File: src/rtl/mux_arb_pkg.sv
// -----------------------------------------------------------------------------
// mux_arb_pkg
// Shared definitions for the round-robin arbitrated 4:1 mux.
//   NREQ        : number of requesters
//   SELW        : width of a requester index / mux select
//   arb_state_e : arbiter FSM states (IDLE arbitrates, GRANT transfers)
//   sel_decode  : index -> one-hot grant vector
// -----------------------------------------------------------------------------
package mux_arb_pkg;

    localparam int NREQ = 4;
    localparam int SELW = 2;

    typedef enum logic {
        IDLE  = 1'b0,
        GRANT = 1'b1
    } arb_state_e;

    // One-hot decode of a requester index.
    function automatic logic [NREQ-1:0] sel_decode(input logic [SELW-1:0] s);
        logic [NREQ-1:0] v;
        v    = '0;
        v[s] = 1'b1;
        return v;
    endfunction

endpackage

File: src/rtl/rr_pick.sv
// -----------------------------------------------------------------------------
// rr_pick
// Purely combinational round-robin picker. Searches req starting at index ptr
// and moving upward, wrapping from NREQ-1 back to 0; the first set bit wins.
// Ports:
//   req     [NREQ-1:0] in  : request vector
//   ptr     [SELW-1:0] in  : index with highest priority this round
//   idx     [SELW-1:0] out : winning index (equals ptr when nothing requests)
//   any_req            out : at least one request bit is set
// -----------------------------------------------------------------------------
module rr_pick
    import mux_arb_pkg::*;
(
    input  logic [NREQ-1:0] req,
    input  logic [SELW-1:0] ptr,
    output logic [SELW-1:0] idx,
    output logic            any_req
);

    // cand[k] is the index visited at search position k; hit[k] says whether
    // that index is requesting. Index arithmetic wraps naturally at SELW bits.
    logic [SELW-1:0] cand [NREQ];
    logic [NREQ-1:0] hit;

    for (genvar gi = 0; gi < NREQ; gi++) begin : g_rot
        assign cand[gi] = ptr + SELW'(gi);
        assign hit[gi]  = req[cand[gi]];
    end

    // Walk from the farthest search position towards the nearest so the
    // nearest hit is the one that sticks.
    always_comb begin
        idx = ptr;
        for (int k = NREQ - 1; k >= 0; k--) begin
            if (hit[k]) begin
                idx = cand[k];
            end
        end
    end

    assign any_req = |req;

endmodule

File: src/rtl/mux_rr_arbiter.sv
// -----------------------------------------------------------------------------
// mux_rr_arbiter
// Round-robin arbiter steering a registered 4:1 mux. In IDLE the next
// requester (searched from ptr upward) is granted; in GRANT one bit is moved
// from a[sel] to y on every cycle the granted requester keeps req high. The
// grant ends on last, on a dropped request, or after HOLD_MAX transfers, and
// is always followed by exactly one IDLE cycle.
// Parameters:
//   HOLD_MAX : maximum transfers per grant, 1..15 (clamped into that range)
// Ports:
//   clk              in  : clock, rising edge
//   rst_n            in  : asynchronous active-low reset
//   req   [NREQ-1:0] in  : per-requester request
//   last  [NREQ-1:0] in  : per-requester final-transfer flag (qualified by req)
//   a     [NREQ-1:0] in  : per-requester 1-bit data
//   sel   [SELW-1:0] out : registered mux select / granted index
//   gnt   [NREQ-1:0] out : registered one-hot grant, zero when idle
//   busy             out : high while in GRANT
//   y                out : registered mux output
//   y_vld            out : one-cycle pulse per accepted transfer
// -----------------------------------------------------------------------------
module mux_rr_arbiter
    import mux_arb_pkg::*;
#(
    parameter int HOLD_MAX = 8
) (
    input  logic            clk,
    input  logic            rst_n,
    input  logic [NREQ-1:0] req,
    input  logic [NREQ-1:0] last,
    input  logic [NREQ-1:0] a,
    output logic [SELW-1:0] sel,
    output logic [NREQ-1:0] gnt,
    output logic            busy,
    output logic            y,
    output logic            y_vld
);

    // Hold counter is 4 bits, so keep the limit inside 1..15.
    localparam logic [3:0] HOLD_LIM =
        (HOLD_MAX < 1)  ? 4'd1  :
        (HOLD_MAX > 15) ? 4'd15 : 4'(HOLD_MAX);

    // ------------------------------------------------------------------
    // State
    // ------------------------------------------------------------------
    arb_state_e      state_q, state_d;
    logic [SELW-1:0] ptr_q,   ptr_d;
    logic [SELW-1:0] sel_q,   sel_d;
    logic [NREQ-1:0] gnt_q,   gnt_d;
    logic            y_q,     y_d;
    logic            y_vld_q, y_vld_d;
    logic [3:0]      hold_q,  hold_d;

    // ------------------------------------------------------------------
    // Arbitration
    // ------------------------------------------------------------------
    logic [SELW-1:0] pick_idx;
    logic            pick_any;

    rr_pick u_rr_pick (
        .req     (req),
        .ptr     (ptr_q),
        .idx     (pick_idx),
        .any_req (pick_any)
    );

    // ------------------------------------------------------------------
    // Granted-requester view. Only the requester at sel_q is looked at, so
    // everybody else's req/last/a is ignored during GRANT.
    // ------------------------------------------------------------------
    logic       req_sel;
    logic       last_sel;
    logic [3:0] hold_inc;
    logic       hit_max;
    logic       rel;

    assign req_sel  = req[sel_q];
    assign last_sel = last[sel_q] & req_sel;   // last only counts with req
    assign hold_inc = hold_q + 4'd1;
    assign hit_max  = req_sel && (hold_inc == HOLD_LIM);

    // Any release cause collapses into one release; the transfer that
    // triggers last/limit is still performed and counted once.
    assign rel = (state_q == GRANT) && (!req_sel || last_sel || hit_max);

    // ------------------------------------------------------------------
    // Next-state / output logic
    // ------------------------------------------------------------------
    always_comb begin
        state_d = state_q;
        ptr_d   = ptr_q;
        sel_d   = sel_q;
        gnt_d   = gnt_q;
        y_d     = y_q;
        y_vld_d = 1'b0;
        hold_d  = hold_q;

        case (state_q)
            IDLE: begin
                gnt_d  = '0;
                hold_d = '0;
                if (pick_any) begin
                    state_d = GRANT;
                    sel_d   = pick_idx;
                    gnt_d   = sel_decode(pick_idx);
                end
            end

            GRANT: begin
                if (req_sel) begin
                    y_d     = a[sel_q];
                    y_vld_d = 1'b1;
                    hold_d  = hold_inc;
                end
                if (rel) begin
                    // sel keeps its value through the idle cycle; only the
                    // priority pointer moves past the requester just served.
                    state_d = IDLE;
                    gnt_d   = '0;
                    hold_d  = '0;
                    ptr_d   = sel_q + 2'd1;
                end
            end

            default: begin
                state_d = IDLE;
                gnt_d   = '0;
                hold_d  = '0;
            end
        endcase
    end

    // ------------------------------------------------------------------
    // Registers
    // ------------------------------------------------------------------
    always_ff @(posedge clk or negedge rst_n) begin
        if (!rst_n) begin
            state_q <= IDLE;
            ptr_q   <= '0;
            sel_q   <= '0;
            gnt_q   <= '0;
            y_q     <= 1'b0;
            y_vld_q <= 1'b0;
            hold_q  <= '0;
        end else begin
            state_q <= state_d;
            ptr_q   <= ptr_d;
            sel_q   <= sel_d;
            gnt_q   <= gnt_d;
            y_q     <= y_d;
            y_vld_q <= y_vld_d;
            hold_q  <= hold_d;
        end
    end

    // ------------------------------------------------------------------
    // Outputs
    // ------------------------------------------------------------------
    assign sel   = sel_q;
    assign gnt   = gnt_q;
    assign busy  = (state_q == GRANT);
    assign y     = y_q;
    assign y_vld = y_vld_q;

endmodule

File: config.mk
export PLATFORM = ihp-sg13g2
export DESIGN_NAME = mux_rr_arbiter
export DESIGN_NICKNAME = d
export VERILOG_FILES = /design/src/rtl/mux_arb_pkg.sv /design/src/rtl/rr_pick.sv /design/src/rtl/mux_rr_arbiter.sv
export SDC_FILE = /design/constraint.sdc
export NUM_CORES = 1
export LEC_CHECK = 0
export BUFFER_PORTS_ARGS = -buffer_cell sg13g2_buf_2
export CAP_MARGIN = 15
export CORE_AREA = 20 20 83 86
export CTS_BUF_LIST = sg13g2_buf_8
export DETAILED_ROUTE_END_ITERATION = 12
export DIE_AREA = 0 0 103 106
export GPL_TIMING_DRIVEN = 0
export PLACE_DENSITY = 0.75
export SETUP_SLACK_MARGIN = 0.02
export SYNTH_ARGS = -nofsm -noshare
export SYNTH_HDL_FRONTEND = slang
export SYNTH_SLANG_ARGS = --single-unit
File: constraint.sdc
create_clock -name clk -period 0.9 [get_ports clk]
set_input_delay 0.045 -clock clk [delete_from_list [all_inputs] [get_ports clk]]
set_output_delay 0.045 -clock clk [all_outputs]
set_load 0.02 [all_outputs]
### Yosys cells after proc, flatten, opt, wreduce, memory -nomap -nowiden

Index checks and enable logic that the tools add are counted.

* input bits: 14
* flip-flop bits (word level): 15
* output and inout port bits: 9

* bitwise operators: 2
* add/subtract/negate cells: 5
* multiplexer cells: 31
* magnitude comparators: 7
* eq/ne operators: 3
* reductions and logical operators: 10

Operators by type and width (number)
* $lt 2x3->1 const B: 6
* $mux 4: 4
* $pmux 4 s2: 2
* $bmux 1 s2: 7
* $mux 1: 12
* $mux 2: 4
* $reduce_and 2->1: 3
* $add 2x1->2 const B: 2
* $add 2x2->2 const B: 2
* $add 4x1->4 const B: 1
* $eq 4x4->1 const B: 1
* $reduce_or 4->1: 1
* $logic_and 1x1->1: 3
* $ne 3x1->1 const B: 1
* $demux 1 s2: 1
* $ge 2x1->1 const B: 1
* $logic_or 1x1->1: 2
* $ne 2x1->1 const B: 1
* $pmux 1 s2: 1
* $and 1x1->1: 1
* $logic_not 1->1: 1
* $not 1->1: 1

### Longest topological paths before layout

* word-level depth: 13
* depth in mapped cells: 6
* gate-level depth less buffers: 5

### Hierarchy

Synthesis repeated with hierarchy kept, for this count alone.

* cell total of the unflattened synthesis: 78
* area, all modules: 1531.4 µm²

Modules (own cells, without submodules)
* mux_rr_arbiter: cells an instance 60, times used 1, area an instance 1359.0 µm²
* rr_pick: cells an instance 18, times used 1, area an instance 172.4 µm²

### Least setup slack after synthesis

OpenSTA, ideal clock, no wires.

* kind: register to register
* start: reg sel_q[0], in the netlist sel[0]
* end: reg state_q, in the netlist busy
* setup slack: -157 ps
* arrival time: 939 ps
* cell stages (with the launch flop): 6
* period minus slack after synthesis: 1057 ps
* required time: 783 ps
* path through: dfrbpq_1 buf_16 mux4_1 nand2_2 nor3_2 or2_2

* cells in the longest elaborated chain, start to end: 8
* elaborated cells between the ends (all ways): 12
* those cells by class: mux (6); bitwise (1); reduce/logical (5)

RTL lines
* from (decl): line mux_rr_arbiter.sv:49 `logic [SELW-1:0] sel_q, sel_d;`
* from (signal assigned): line mux_rr_arbiter.sv:149 `sel_q <= sel_d;`
* $bmux 1 s2 (on tied branches): line mux_rr_arbiter.sv:79, mux_rr_arbiter.sv:78
* $mux 1 (on tied branches): line mux_rr_arbiter.sv:79, mux_rr_arbiter.sv:78
* $and 1x1->1 or $logic_not 1->1 (tied branches): line mux_rr_arbiter.sv:79, mux_rr_arbiter.sv:85
* $logic_or 1x1->1: line mux_rr_arbiter.sv:85 `assign rel = (state_q == GRANT) && (!req_sel || last_sel || hit_max);`
* $logic_or 1x1->1 *: line mux_rr_arbiter.sv:85
* $logic_and 1x1->1 *: line mux_rr_arbiter.sv:85
* $mux 1 *: line mux_rr_arbiter.sv:116 `if (rel) begin`
* $pmux 1 s2 *: line mux_rr_arbiter.sv:99 `case (state_q)`
* named net state_d: line mux_rr_arbiter.sv:47 `arb_state_e state_q, state_d;`
* to (signal assigned): line mux_rr_arbiter.sv:147 `state_q <= state_d;`
* to (decl): line mux_rr_arbiter.sv:47

Mark *: on every way through the listed nets, which the timed path passes. The rest lies on a longest branch. The select of a mux whose other input is x is not followed.
A chain may end at the register's enable or synchronous reset.

### Worst setup path after layout

* start: reg sel_q[1], in the netlist sel[1]
* end: reg gnt_q[0], in the netlist gnt[0]

* cells in the longest elaborated chain, start to end: 7
* elaborated cells between the ends (all ways): 11
* those cells by class: eq/ne (1); mux (4); bitwise (1); reduce/logical (5)

RTL lines
* $bmux 1 s2 (on tied branches): line mux_rr_arbiter.sv:79, mux_rr_arbiter.sv:78
* $mux 1 (on tied branches): line mux_rr_arbiter.sv:79, mux_rr_arbiter.sv:78
* $and 1x1->1 or $logic_not 1->1 (tied branches): line mux_rr_arbiter.sv:79, mux_rr_arbiter.sv:85
* $logic_or 1x1->1: line mux_rr_arbiter.sv:85
* $logic_or 1x1->1 *: line mux_rr_arbiter.sv:85
* $logic_and 1x1->1 *: line mux_rr_arbiter.sv:85
* $ne 2x1->1 (no source line) *
* to (signal assigned): line mux_rr_arbiter.sv:150 `gnt_q <= gnt_d;`
* to (decl): line mux_rr_arbiter.sv:50 `logic [NREQ-1:0] gnt_q, gnt_d;`

Every way passes the cells marked *; elsewhere a longest branch is shown, timed or not. The select of a mux whose other input is x is not followed.

==> impl_metrics.json <==
{
  "final_area_um2": 2040,
  "grt_pass1_vias": 727,
  "cp-startpoint": "sel[1]",
  "slew_violations": 0,
  "cts-buffers-inserted": 5,
  "ys_warn_count": 1,
  "antenna_found_initial": 0,
  "path_class": "register to register",
  "holdWs_ns": 0.249,
  "crit_path_end": "gnt[0]",
  "final_cells": 124,
  "setup_viol": 10,
  "nWellTaps": 0,
  "gr-total-overflow": 0,
  "die_w_um": 103,
  "worst_pin_slew_ns": 0.213,
  "dieArea_um2": 10900,
  "cap_violations": 0,
  "cp.arrival_ns": 0.97,
  "initialDrtViolationCount": 68,
  "layout-drive-gt1-share_pct": 43.5,
  "ys_seq_area_share_pct": 48.8,
  "ys_types": 25,
  "dp_cells": 104,
  "viasPerCell": 5.59,
  "placed_area_um2": 1730,
  "vias": 693,
  "startpoint_type": "register",
  "synthCells": 80,
  "pre_cts_ws_ns": -0.160,
  "layout_min_cycle_time_ns": 0.968,
  "nets": 138,
  "slew_headroom_pct": 91.5,
  "clkSinkCount": 15,
  "syn_to_final_growth_pct": 35.3,
  "dp_hpwl_um": 2310,
  "metal2Wirelength_um": 1930,
  "cp-end-kind": "register",
  "grt_pass1_wl_um": 4900,
  "cts_tree": "done",
  "syn-num-nets": 94,
  "slowest_delay_ns": 0.24,
  "violations": "setup timing",
  "grt_util_all_layers_pct": 4.29,
  "crit_fanout": 8,
  "cp_common_cell": "buf_8",
  "power-per-cell-area_nw_per_um2": 1630,
  "vdd_drop_max_mv": 7.87,
  "critical_path.cell_chain": "buf_8, mux4_1, nor3_2, buf_8, nand2_2, o21ai_1",
  "post-route-period-util_pct": 108,
  "setup_ws_ns": -0.0679,
  "ant_nets": 0,
  "cts_hold_buffers": 0,
  "num_rows": 16,
  "p_leak_uw": 0.125,
  "fillCellCount": 207,
  "hold_path.class": "primary input to register",
  "reg2reg_depth": 6,
  "core-area_um2": 3770,
  "clockBufferDepth": 2,
  "multiInputGateArea_um2": 746,
  "gp_congestion": 0.503,
  "ios": 23,
  "cp_data_required_time_ns": 0.90,
  "hold_viol": 0,
  "avgSynthCellArea_um2": 18.8,
  "synth_ff_type": "dfrbpq_1",
  "cts-root-buf": "buf_8",
  "first_pass_iters": 4,
  "clkSlewWorstSetupHoldPaths_ns": 0.02,
  "start_util_pct": 39.9,
  "rrSetupSlack_ns": -0.07,
  "io_buffer_count": 22,
  "finalClockSkew_ns": 0.00258,
  "max_freq_mhz": 1030,
  "h-tree-depth": 2,
  "final_cell_mix": "23 x buf_2, 12 x buf_1, 10 x dfrbpq_1",
  "status": "finished, violations left",
  "rr_endpoint": "gnt[0]",
  "ys_seq_elements": 15,
  "p_total_uw": 3330,
  "synth_area_um2": 1510,
  "drv_fanout": 0,
  "die-height_um": 106,
  "rsz0062_at_grt": "true",
  "r2r-start": "sel[1]",
  "final_common_cell": "buf_2",
  "crit_path_top_delay_cell": "mux4_1",
  "drt_wl_total_um": 3130,
  "grt_max_degree": 9,
  "drc": 0,
  "final-seq-area_um2": 744,
  "wl_per_cell_um": 25.2,
  "routed-wl-metal3_um": 1110,
  "wl_metal4_um": 82,
  "insertion_delay_ns": 0.14,
  "diodes": 0
}
[per-stage QoR]
stage                     TNS, ns  util (%)
after global routing        -1.02      54.0
after CTS                  -0.856      51.8
after floorplan            -0.691         -
after global placement      -1.27      45.6
final                      -0.440      54.0
after detailed placement    -1.35      46.0
[worst max-delay path: cells and delay by family, from the launching register on]
family / cells / cell delay, ns
buf+inv: 2 / 0.19
simple gates: 2 / 0.17
compound gates: 1 / 0.04
mux: 1 / 0.24
flops: 1 / 0.19
[synthesized netlist by cell type, types with 2 or more instances]
library cell / count / area, um2
a21oi_1: 3 / 27.2
and2_1: 2 / 18.1
dfrbpq_1: 15 / 735
inv_1: 4 / 21.8
mux4_1: 4 / 152
nand2_1: 8 / 58.1
nand2b_1: 9 / 81.6
nor2_1: 4 / 29.0
nor2b_1: 3 / 27.2
nor3_1: 2 / 18.1
nor4_1: 2 / 21.8
o21ai_1: 9 / 81.6
or2_1: 2 / 18.1
xor2_1: 2 / 29.0
[timing repair]
action | in CTS | in global routing
gates cloned | 0 | 0
pin swaps | 4 | 8
setup buffers | 7 | 7
resized for setup | 5 | 15
endpoints found under the setup margin | 12 | 14
[routing by layer]
layer / share of wire [%] / global-route usage (%) / up-vias
Metal5: 0 / 0 / -
Metal4: 2.6 / 0 / 0
Metal3: 36 / 5.27 / 12
Metal2: 62 / 13.1 / 303
Metal1: - / - / 378
[where the power goes]
part,switching (uW),internal (uW)
combinational,563,735
clock,195,415
sequential,147,1270
total,906,2420
[sequential cells by signal, indices dropped and copies added (netlist names)]
register and cells:
busy 1, gnt 4, hold_q 4, ptr_q 2, sel 2, y 1
y_vld 1
[final cells by class]
type / count / area share, %
buffer: 1 / 1.16
sequential: 15 / 36.5
clock buffer: 5 / 5.79
timing repair buffer: 38 / 18.0
multi-input combinational: 59 / 36.6
clock inverter: 2 / 0.534
inverter: 4 / 1.42
[logic make-up after synthesis]
group / after synthesis / synth area share (%)
xor gates and xnor gates: 3 / 2.89
muxes: 6 / 12.7
AOI/OAI and AO/OA: 13 / 8.19
buffers and inverters: 6 / 5.42
and+or+nand+nor: 37 / 22.0
DFF: 15 / 48.8
[how the worst min path moves through the flow]
stage / from / to / slack [ns] / depth (start not counted)
after floorplan: rst_n / busy / 0.14 / 0
after global placement: hold_q[3] / hold_q[3] / 0.26 / 2
after detailed placement: hold_q[0] / hold_q[0] / 0.28 / 1
after CTS: last[2] / hold_q[3] / 0.22 / 3
after global routing: req[3] / gnt[1] / 0.27 / 4
final: req[3] / gnt[1] / 0.25 / 4
(Power assumes the default switching activity.)
